===== src/rtl/float_div.sv =====
// float_div: iterative single-precision divider, radix-2 restoring, fixed 27-cycle latency
module float_div #(
  parameter int ITER = 26
) (
  input  logic        clk,
  input  logic        rst_n,
  input  logic        start,
  input  logic [31:0] v1,
  input  logic [31:0] v2,
  output logic        busy,
  output logic        done,
  output logic [31:0] vres,
  output logic        div_zero
);
  typedef enum logic [1:0] {IDLE, DIV, NORM} state_t;
  state_t state, state_nx;
  logic              s, qbit;
  logic [7:0]        e1, e2;
  logic signed [9:0] e, ex;
  logic [24:0]       r, r_sub;
  logic [23:0]       d, m_sum;
  logic [25:0]       q;
  logic [4:0]        cnt;
  logic [22:0]       m;
  logic [31:0]       res;
  always_ff @(posedge clk)
    if (!rst_n) state <= IDLE;
    else state <= state_nx;
  always_comb
    state_nx = state == IDLE ? (start ? DIV : IDLE) :
               state == DIV  ? (cnt == 5'(ITER - 1) ? NORM : DIV) : IDLE;
  always_comb begin
    busy  = state != IDLE;
    qbit  = r >= {1'b0, d};
    r_sub = qbit ? r - {1'b0, d} : r;
    m_sum = q[25] ? {1'b0, q[24:2]} + 24'(q[1]) : {1'b0, q[23:1]} + 24'(q[0]);
    m     = m_sum[23] ? 23'h0 : m_sum[22:0];
    // Leading-zero quotient drops the exponent by one; a rounding carry bumps it back
    ex    = e + (q[25] ? 10'sd0 : -10'sd1) + (m_sum[23] ? 10'sd1 : 10'sd0);
    res   = e2 == 8'h0 ? {s, 8'hFF, 23'h0} :
            e1 == 8'h0 ? {s, 31'h0} :
            ex >= 10'sd255 ? {s, 8'hFF, 23'h0} :
            ex <= 10'sd0 ? {s, 31'h0} : {s, ex[7:0], m};
  end
  always_ff @(posedge clk)
    if (!rst_n) begin
      done     <= 1'b0;
      vres     <= 32'h0;
      div_zero <= 1'b0;
      cnt      <= 5'd0;
    end else begin
      done <= state == NORM;
      if (state == IDLE && start) begin
        s   <= v1[31] ^ v2[31];
        e1  <= v1[30:23];
        e2  <= v2[30:23];
        r   <= {2'b01, v1[22:0]};
        d   <= {1'b1, v2[22:0]};
        e   <= $signed({2'b0, v1[30:23]}) - $signed({2'b0, v2[30:23]}) + 10'sd127;
        cnt <= 5'd0;
      end else if (state == DIV) begin
        r   <= {r_sub[23:0], 1'b0};
        q   <= {q[24:0], qbit};
        cnt <= cnt + 5'd1;
      end else if (state == NORM) begin
        vres     <= res;
        div_zero <= e2 == 8'h0;
      end
    end
endmodule


===== config.mk =====
export PLATFORM = asap7
export DESIGN_NAME = float_div
export DESIGN_NICKNAME = d
export VERILOG_FILES = /design/src/rtl/float_div.sv
export SDC_FILE = /design/constraint.sdc
export NUM_CORES = 1
export LEC_CHECK = 0
export ABC_AREA = 0
export BUFFER_PORTS_ARGS = -buffer_cell BUFx4_ASAP7_75t_R
export CAP_MARGIN = 20
export CORE_UTILIZATION = 55
export CORNER = WC
export CTS_CLUSTER_DIAMETER = 50
export DETAILED_ROUTE_END_ITERATION = 6
export PLACE_DENSITY = 0.81
export SKIP_CTS_REPAIR_TIMING = 1
export SLEW_MARGIN = 20
export SYNTH_ARGS = -nofsm -noshare
export SYNTH_HDL_FRONTEND = slang
export SYNTH_SLANG_ARGS = --single-unit

===== constraint.sdc =====
# times in ps, capacitances in fF
create_clock -name clk -period 1970 [get_ports clk]
set_clock_uncertainty 10 [all_clocks]
set_input_delay 98.5 -clock clk [delete_from_list [all_inputs] [get_ports clk]]
set_output_delay 98.5 -clock clk [all_outputs]
set_load 3 [all_outputs]

==> out/summary.txt, run 1 <==
status = completed
CP max stage delay = 121 ps
Seq/Total Area, Yosys = 30.40%
Critical Path Sink Type = register
via count = 9,689
CP bufs+invs = 1
die area = 314.6 um^2
Critical Path AT = 1302 ps
first drt pass iteration count = 4
root buf cell = BUFx4
unrepaired setup endpoints after global routing = false
Synth Register Bits = 142
min Tclk post-route = 1212 ps
maximum VDD drop = 1.047 mV
CP Cell Sequence = OR3x2 > OR5x1 > OR2x6 > OR3x1 > OR3x2 > OR3x1 > NAND2x1 > FAx1 > FAx1 > INVx1 > OA21x2 > OR4x1 > OA31x2 > XOR2x2 > OR2x2 > OA21x2 > AND3x2 > AO32x1
WHS Endpoint = d[4]$_DFFE_PP_
GPL Wtd Cong = 0.5525
CP Data Required Time = 2060 ps
design area = 150.3 um^2
Core Area = 241.0 um^2
worst reg2reg path endpoint = vres[18]$_SDFFE_PN0P_
Area Growth Syn to Fin = 10.34%
Post-synth ARST share = 0%
clock sinks = 142
deepest clock path buffer count = 2
worst skew pair latency = 126 ps
ys flop type = DFFHQNx1
ANT cells = 0
Slew Limit Headroom = 28.82%
CTS tree = done
hold depth = 2
fin. max-slew vios = 0
critical setup path kind = reg -> reg
wl on M2 = 1.040 mm
Leak = 1878 nW
Post-Syn Area = 136.2 um^2
hold crit path type = in -> reg
Mapped Nets = 1,171
DR iter-0 viols = 144
DP HPWL = 1.914 mm
Initial Utilization = 56.52%
M4 wire len = 259 um
WL M3 = 1.292 mm
CP Launch Type = register
Highest Clock Rate = 0.8250 GHz
Tot GR Track Use = 10.15%
Final nets = 1,220
# setup viols final = 0
largest net degree at the start of global routing = 51
drt drc = 0
placed cell areas = 143.3 um^2
R2R setup slack = 758 ps
MaxCap Viol Count = 0
IO Port Bufs = 101
Final period util = 61.53%
global-route wire length before repair = 4.296 mm
Syn Inst Count = 1,094
crit path max fanout = 14
TritonCTS Buffers = 17
Synth cell types = 47
DR top layer = M5
CTS H-tree depth = 4
critical path's top delay family = simple AND/OR/NAND/NOR gates
R2R Path Start = q[1]$_DFFE_PP_
hold wc startpoint = v2[4]
syn avg cell area = 0.1245 um^2
die width = 17.74 um
total grt overflow = 0
row cnt = 57
DIE HEIGHT = 17.74 um
Final Hold Viols = 0
vias in the first global route = 8,943
power per cell area = 2737 nW/um^2
aggregate routed wire length = 2.655 mm
Ys Warns = 1
CTS clk-pin slew, worst paths = 25 ps
vias per cell = 7.629
share of cells above drive strength 1 = 39.79%
FF-to-FF path depth = 18
io pins = 102
setup_tns = 0 ps
Final ANT Viol Nets = 0
CP max-delay cell = OR5x1
Worst Tran Pin Value = 227.8 ps
average wire per cell in the routed design = 2.091 um
[report_power, final]
group	internal [mW]	total, mW	leakage, nW	switching [mW]
clock	0.0445	0.0747	122	0.0301
combinational	0.121	0.215	1330	0.0921
sequential	0.0961	0.122	423	0.0254
total	0.262	0.411	1880	0.148
[layer usage]
metal | vias to the layer above | GRT usage [%]
M7 | - | 0
M2 | 5206 | 24.07
M5 | 0 | 2.255
M4 | 89 | 2.685
M6 | 0 | 0
M1 | 3821 | -
M3 | 573 | 20.37
[flip-flops by register name (all words and copies together), names as in the netlist, 5 cells and up]
signal and flops:
q 26, e 10, d 23, r 25
vres 32, cnt 5, e2 8, e1 8
[logic make-up (layout without fill, tap and decap cells)]
| logic type | after synthesis | count (layout) | share of synthesized area (%) |
|---|---|---|---|
| XOR/XNOR | 89 | 89 | 10.48 |
| flip-flops | 142 | 142 | 30.40 |
| buffers and inverters | 192 | 254 | 8.680 |
| adder cells (fa/ha/maj) | 21 | 21 | 2.558 |
| AO/OA/AOI/OAI | 301 | 301 | 24.65 |
| AND/OR/NAND/NOR | 349 | 349 | 23.24 |
[stage by stage]
stage | power [mW] | worst slack, ps | utilization (%) | instances | hold slack, ps
6_report | 0.4113 | 757.9 | 62.37 | 1270 | 7.526
5_1_grt | 0.4243 | 726.2 | 62.37 | 1270 | 0.3324
3_5_place_dp | 0.3363 | 770.7 | 59.46 | 1230 | 67.62
4_1_cts | 0.4102 | 768.4 | 62.12 | 1262 | 3.621
2_1_floorplan | 0.3218 | 819.1 | - | 1094 | 64.41
3_3_place_gp | 0.3342 | 784.2 | 59.46 | 1230 | 67.16
[worst register-to-register path, stage delays in order (launching register included)]
cell	delay [ps]
DFFHQNx1	110
OR3x2	81
OR5x1	122
OR2x6	63
OR3x1	57
OR3x2	71
OR3x1	52
NAND2x1	28
FAx1	64
FAx1	73
INVx1	49
OA21x2	51
OR4x1	58
OA31x2	45
XOR2x2	57
OR2x2	34
OA21x2	41
AND3x2	72
AO32x1	51
[layout by cell type (no fill, tap or decap), types with 5 or more instances in the layout]
cell,count
NOR2x1,37
AND3x1,51
OA21x2,75
MAJx2,11
OAI22x1,9
XOR2x2,21
XNOR2x2,68
AO21x1,87
OR3x1,70
NAND2x1,59
AND2x2,63
FAx1,10
BUFx4,102
AO32x1,26
BUFx10,17
BUFx2,17
OA31x2,8
OR2x2,21
DFFHQNx1,141
OA211x2,23
AOI21x1,32
OR4x1,13
INVx1,102
AO221x1,5
AND4x1,18
OAI21x1,19
[cell type report]
cell class / count / area [um^2]
sequential: 142 / 41.42
inverter: 104 / 4.578
multi-input combinational: 760 / 82.99
clock inverter: 10 / 1.443
timing repair buffer: 118 / 11.59
clock buffer: 22 / 4.957
tap: 114 / 3.324
fill: 1220 / 90.70
[cells in the mapped netlist (19+ instances only)]
library cell  instances  area share (%)
BUFx2                69             3.7
OR3x1                70             4.5
OA211x2              23             2.0
AND3x1               51             3.3
NOR2x1               37             2.4
AOI21x1              32             2.7
INVx1               104             3.3
NAND2x1              59             3.8
XOR2x2               21             2.5
AO21x1               87             5.6
OAI21x1              19             1.6
OA21x2               75             5.6
XNOR2x2              68             8.0
AO32x1               26             2.2
DFFHQNx1            142              30
OR2x2                21             1.3
AND2x2               63             4.0
[worst max-delay path by stage]
stage,startpoint,end,slack [ps],depth (start not counted)
6_report,q[1]$_DFFE_PP_,vres[18]$_SDFFE_PN0P_,758,18
5_1_grt,q[1]$_DFFE_PP_,vres[18]$_SDFFE_PN0P_,726,18
4_1_cts,q[2]$_DFFE_PP_,vres[18]$_SDFFE_PN0P_,768,18
3_5_place_dp,q[1]$_DFFE_PP_,vres[18]$_SDFFE_PN0P_,771,18
3_3_place_gp,q[2]$_DFFE_PP_,vres[5]$_SDFFE_PN0P_,784,18
2_1_floorplan,q[2]$_DFFE_PP_,vres[11]$_SDFFE_PN0P_,819,21
Note: power is estimated with default switching activity, not from simulation.
==> run 2: changes to the inputs <==
==> constraint.sdc (replaced) <==
# times in ps, capacitances in fF
create_clock -name clk -period 1260 [get_ports clk]
set_clock_uncertainty 10 [all_clocks]
set_input_delay 63 -clock clk [delete_from_list [all_inputs] [get_ports clk]]
set_output_delay 63 -clock clk [all_outputs]
set_load 3 [all_outputs]
==> out/summary.txt, run 2 (same netlist as run 1, synthesis figures left out) <==
status = completed (unchanged)
sequential cell area = 41.42 um^2 (unchanged)
Area Growth Syn to Fin = 13.38% (was 10.34%)
Largest register FFs = 32 (unchanged)
CP Launch Type = register (unchanged)
crit path max fanout = 14 (unchanged)
Highest Clock Rate = 0.8564 GHz (was 0.8250 GHz)
DR iter-0 viols = 253 (was 144)
power per cell area = 4176 nW/um^2 (was 2737 nW/um^2)
GPL Wtd Cong = 0.5661 (was 0.5525)
R2R setup slack = 92 ps (was 758 ps)
min Tclk post-route = 1168 ps (was 1212 ps)
row cnt = 57 (unchanged)
fin. max-slew vios = 0 (unchanged)
dpl cells = 1,232 (was 1,230)
hold crit path type = in -> reg (unchanged)
aggregate routed wire length = 2.697 mm (was 2.655 mm)
hold depth = 4 (was 2)
combinational share of power = 52.5% (was 52.2%)
Core Area = 241.0 um^2 (unchanged)
worst reg2reg path endpoint = vres[11]$_SDFFE_PN0P_ (was vres[18]$_SDFFE_PN0P_)
worst skew pair latency = 127 ps (was 126 ps)
die area = 314.6 um^2 (unchanged)
largest register by flop count = vres (unchanged)
TritonCTS Buffers = 17 (unchanged)
DP HPWL = 1.921 mm (was 1.914 mm)
most frequent cells in the layout = 141 x DFFHQNx1, 103 x INVx1, 102 x BUFx4, 87 x AO21x1, 77 x BUFx2 (was 141 x DFFHQNx1, 102 x INVx1, 102 x BUFx4, 87 x AO21x1, 75 x OA21x2)
Critical Path Sink Type = register (unchanged)
biggest regs = vres x32, q x26, r x25 (unchanged)
CTS tree = done (unchanged)
Critical Path AT = 1257 ps (was 1302 ps)
die width = 17.74 um (unchanged)
Net Sw Frac = 35.15% (was 35.87%)
drt drc = 0 (unchanged)
unrepaired setup endpoints after global routing = false (unchanged)
FF-to-FF path depth = 18 (unchanged)
Tot GR Track Use = 10.07% (was 10.15%)
Final nets = 1,282 (was 1,220)
DIE HEIGHT = 17.74 um (unchanged)
Internal Power = 0.4163 mW (was 0.2619 mW)
Worst Tran Pin Value = 243.2 ps (was 227.8 ps)
critical setup path kind = reg -> reg (unchanged)
CP bufs+invs = 1 (unchanged)
first drt pass iteration count = 4 (unchanged)
R2R Path Start = q[2]$_DFFE_PP_ (was q[1]$_DFFE_PP_)
via count = 9,888 (was 9,689)
# setup viols final = 0 (unchanged)
CTS H-tree depth = 4 (unchanged)
sequential power share = 29.5% (was 29.7%)
vias in the first global route = 8,942 (was 8,943)
clock sinks = 142 (unchanged)
CP Data Required Time = 1349 ps (was 2060 ps)
root buf cell = BUFx4 (unchanged)
Final ANT Viol Nets = 0 (unchanged)
average wire per cell in the routed design = 2.028 um (was 2.091 um)
critical path's top delay family = simple AND/OR/NAND/NOR gates (unchanged)
deepest clock path buffer count = 2 (unchanged)
setup_tns = 0 ps (unchanged)
global-route wire length before repair = 4.244 mm (was 4.296 mm)
maximum VDD drop = 1.862 mV (was 1.047 mV)
CP max stage delay = 111 ps (was 121 ps)
P_sw = 0.2267 mW (was 0.1476 mW)
largest net degree at the start of global routing = 51 (unchanged)
Leak = 1939 nW (was 1878 nW)
io pins = 102 (unchanged)
vias per cell = 7.435 (was 7.629)
WHS Endpoint = r[11]$_DFFE_PP_ (was d[4]$_DFFE_PP_)
Final Hold Viols = 0 (unchanged)
share of cells above drive strength 1 = 42.68% (was 39.79%)
total grt overflow = 0 (unchanged)
hold wc startpoint = v1[11] (was v2[4])
area of the multi-input gates = 82.99 um^2 (unchanged)
Fill cells = 1,224 (was 1,220)
CTS clk-pin slew, worst paths = 25 ps (about the same)
CP max-delay cell = DFFHQNx1 (was OR5x1)
Final period util = 92.68% (was 61.53%)
Slew Limit Headroom = 24.00% (was 28.82%)
MaxCap Viol Count = 0 (unchanged)
IO Port Bufs = 101 (unchanged)
Initial Utilization = 56.52% (unchanged)
Finished Layout Cells = 1,330 (was 1,270)
clock power share = 18.0% (was 18.2%)
most common cell after layout, fill and taps aside = DFFHQNx1 (unchanged)
CP Cell Sequence = OR3x2 > OR5x1 > OR2x6 > OR3x1 > OR3x2 > OR3x1 > NAND2x1 > FAx1 > FAx1 > INVx1 > OA21x2 > OR4x1 > OA31x2 > XOR2x2 > OR2x2 > OA21x2 > AND3x2 > AO32x1 (unchanged)
Critical Path Source = q[2]$_DFFE_PP_ (was q[1]$_DFFE_PP_)
ANT cells = 0 (unchanged)
run 2: tightest hold or removal path: cells and delay by family:
family | cells | cell delay, ps
AO/OA/AOI/OAI | 2 | 35
buffers and inverters | 2 | 60
run 2: cell type report:
cell class / instances / area share [%]
Timing Repair Buffer: 180 / 10.49
Multi-Input combinational cell: 760 / 53.73
Clock inverter: 5 / 0.2643
Inverter: 104 / 2.955
Clock buffer: 25 / 3.587
Sequential cell: 142 / 26.82
Tap cell: 114 / 2.152
run 2: stage by stage:
stage / hold slack, ps / power [mW] / area (um^2) / setup WS [ps] / util [%]
4_1_cts: -31.17 / 0.6406 / 149.5 / 100.9 / 62.03
3_3_place_gp: 67.02 / 0.5221 / 143.3 / 119.1 / 59.46
6_report: 5.326 / 0.6449 / 154.4 / 92.29 / 64.08
3_5_place_dp: 67.23 / 0.5252 / 143.5 / 109.5 / 59.56
2_1_floorplan: 64.41 / 0.5022 / 136.2 / 109.1 / -
5_1_grt: 0.2976 / 0.6651 / 154.4 / 63.54 / 64.08
run 2: worst max path at each step:
stage,endpoint,slack [ps],depth (start not counted)
detailed placement,vres[9]$_SDFFE_PN0P_,110,18
global placement,vres[10]$_SDFFE_PN0P_,119,18
CTS,vres[11]$_SDFFE_PN0P_,101,18
floorplan,vres[11]$_SDFFE_PN0P_,109,21
finish,vres[11]$_SDFFE_PN0P_,92,18
global route,vres[11]$_SDFFE_PN0P_,64,18
run 2: power groups by stage:
stage	registers, mW	logic (mW)	clock network, mW
detailed placement	0.193	0.332	0
finish	0.190	0.339	0.116
global route	0.193	0.352	0.120
CTS	0.190	0.334	0.116
floorplan	0.179	0.323	0
global placement	0.193	0.329	0
run 2: routing by layer:
layer	wire (um)	global-route usage (%)	share of wire, %
M4	233	2.501	8.6
M6	0	0	0
M2	1057	23.60	39
M7	0	0	0
M5	71	2.470	2.6
M3	1335	20.41	49
==> run 3: changes to the inputs <==
==> constraint.sdc (replaced) <==
# times in ps, capacitances in fF
create_clock -name clk -period 1300 [get_ports clk]
set_clock_uncertainty 10 [all_clocks]
set_input_delay 65 -clock clk [delete_from_list [all_inputs] [get_ports clk]]
set_output_delay 65 -clock clk [all_outputs]
set_load 3 [all_outputs]
==> out/summary.txt, run 3 (same netlist as run 1, synthesis figures left out) <==
FF-to-FF path depth = 18 (unchanged)
DIE HEIGHT = 17.74 um (unchanged)
worst skew pair latency = 128 ps (was 127 ps)
Initial Utilization = 56.52% (unchanged)
Core Area = 241.0 um^2 (unchanged)
drt drc = 0 (unchanged)
via count = 9,991 (was 9,888)
setup ws final = 136.6 ps (was 92.29 ps)
CTS tree = done (unchanged)
power per cell area = 4019 nW/um^2 (was 4176 nW/um^2)
CP Data Required Time = 1393 ps (was 1349 ps)
hold_ws = 5.920 ps (was 5.326 ps)
global-route wire length before repair = 4.225 mm (was 4.244 mm)
CTS H-tree depth = 4 (unchanged)
Slew Limit Headroom = 27.36% (was 24.00%)
Critical Path Source = q[1]$_DFFE_PP_ (was q[2]$_DFFE_PP_)
IO Port Bufs = 101 (unchanged)
R2R Path Start = q[1]$_DFFE_PP_ (was q[2]$_DFFE_PP_)
Critical Path Sink Type = register (unchanged)
Tot GR Track Use = 10.06% (was 10.07%)
unrepaired setup endpoints after global routing = false (unchanged)
average wire per cell in the routed design = 2.031 um (was 2.028 um)
DR iter-0 viols = 235 (was 253)
CP bufs+invs = 1 (unchanged)
maximum VDD drop = 1.753 mV (was 1.862 mV)
Area Growth Syn to Fin = 13.82% (was 13.38%)
Final nets = 1,283 (was 1,282)
Largest register FFs = 32 (unchanged)
hold crit path type = in -> reg (unchanged)
critical path's top delay family = simple AND/OR/NAND/NOR gates (unchanged)
cell count along the critical path = 18 (unchanged)
largest net degree at the start of global routing = 51 (unchanged)
CP Cell Sequence = OR3x2 > OR5x1 > OR2x6 > OR3x1 > OR3x2 > OR3x1 > NAND2x1 > FAx1 > FAx1 > INVx1 > OA21x2 > OR4x1 > OA31x2 > XOR2x2 > OR2x2 > OA21x2 > AND3x2 > AO32x1 (unchanged)
status = completed (unchanged)
GPL Wtd Cong = 0.5703 (was 0.5661)
MaxCap Viol Count = 0 (unchanged)
aggregate routed wire length = 2.707 mm (was 2.697 mm)
fin. max-slew vios = 0 (unchanged)
Leak = 1937 nW (was 1939 nW)
die area = 314.6 um^2 (unchanged)
crit path max fanout = 14 (unchanged)
deepest clock path buffer count = 2 (unchanged)
ANT cells = 0 (unchanged)
Final Hold Viols = 0 (unchanged)
Worst Tran Pin Value = 232.5 ps (was 243.2 ps)
first drt pass iteration count = 4 (unchanged)
Critical Path AT = 1257 ps (about the same)
row cnt = 57 (unchanged)
total grt overflow = 0 (unchanged)
Final ANT Viol Nets = 0 (unchanged)
CP max-delay cell = DFFHQNx1 (unchanged)
R2R setup slack = 137 ps (was 92 ps)
worst reg2reg path endpoint = vres[3]$_SDFFE_PN0P_ (was vres[11]$_SDFFE_PN0P_)
most common cell after layout, fill and taps aside = DFFHQNx1 (unchanged)
CTS clk-pin slew, worst paths = 25 ps (about the same)
largest register by flop count = vres (unchanged)
clock sinks = 142 (unchanged)
io pins = 102 (unchanged)
DP HPWL = 1.920 mm (was 1.921 mm)
vias in the first global route = 8,933 (was 8,942)
min Tclk post-route = 1163 ps (was 1168 ps)
critical setup path kind = reg -> reg (unchanged)
TritonCTS Buffers = 17 (unchanged)
Highest Clock Rate = 0.8595 GHz (was 0.8564 GHz)
biggest regs = vres x32, q x26, r x25 (unchanged)
crit path capture = vres[3]$_SDFFE_PN0P_ (was vres[11]$_SDFFE_PN0P_)
root buf cell = BUFx4 (unchanged)
Final period util = 89.49% (was 92.68%)
# setup viols final = 0 (unchanged)
most frequent cells in the layout = 141 x DFFHQNx1, 103 x INVx1, 102 x BUFx4, 87 x AO21x1, 77 x BUFx2 (unchanged)
die width = 17.74 um (unchanged)
CP Launch Type = register (unchanged)
vias per cell = 7.495 (was 7.435)
setup_tns = 0 ps (unchanged)
Post-Place Setup Slack = 151.7 ps (was 109.5 ps)
CP max stage delay = 110 ps (was 111 ps)
share of cells above drive strength 1 = 42.82% (was 42.68%)
-- run 3: cell count changes in the layout (fill, tap and decap cells not counted), sizes merged --
cell and delta:
BUF -1, CKINVDC +3, INV +1
-- run 3: layout make-up --
| class | instances | area (um^2) |
|---|---|---|
| Clock inverter | 9 | 1.618 |
| Fill cell | 1209 | 85.96 |
| Tap cell | 114 | 3.324 |
| Inverter | 104 | 4.564 |
| Multi-Input combinational cell | 760 | 82.99 |
| Timing Repair Buffer | 181 | 16.30 |
| Sequential cell | 142 | 41.42 |
| Clock buffer | 23 | 4.826 |
-- run 3: metal layers --
metal	wire length, um	up-vias	GRT usage [%]
M6	0	0	0
M4	230	81	2.624
M3	1356	514	20.54
M1	-	3946	-
M7	0	-	0
M5	56	0	2.116
M2	1064	5450	23.57
-- run 3: how the worst min path moves through the flow --
stage	start	end	slack, ps	cells after the start
floorplan	vres[20]$_SDFFE_PN0P_	vres[20]$_SDFFE_PN0P_	64	1
global placement	vres[8]$_SDFFE_PN0P_	vres[8]$_SDFFE_PN0P_	67	1
detailed placement	vres[20]$_SDFFE_PN0P_	vres[20]$_SDFFE_PN0P_	68	1
CTS	v2[15]	d[15]$_DFFE_PP_	-28	2
global route	v1[0]	r[0]$_SDFFCE_PN0P_	0.7	3
finish	v1[11]	r[11]$_DFFE_PP_	6	4
-- run 3: where the power goes --
part	switching [mW]	internal, mW	leakage (nW)
Combinational	0.141	0.186	1400
Clock	0.0453	0.0649	118
Sequential	0.0382	0.146	423
-- run 3: through the flow --
step,power (mW),util (%),area [um^2],cells
after detailed placement,0.5096,59.60,143.6,1233
after CTS,0.6183,62.27,150.1,1265
after global placement,0.5062,59.49,143.4,1231
after floorplan,0.4868,-,136.2,1094
final,0.6230,64.33,155.0,1333
after global routing,0.6426,64.33,155.0,1333
-- run 3: worst register-to-register path, delay by kind of cell, from the launching register on --
family / cells / stage delay (ps)
AND/OR/NAND/NOR: 10 / 587
adder cells (fa/ha/maj): 2 / 134
AO/OA/AOI/OAI: 4 / 190
buffers and inverters: 1 / 50
XOR/XNOR: 1 / 57
flip-flops: 1 / 110
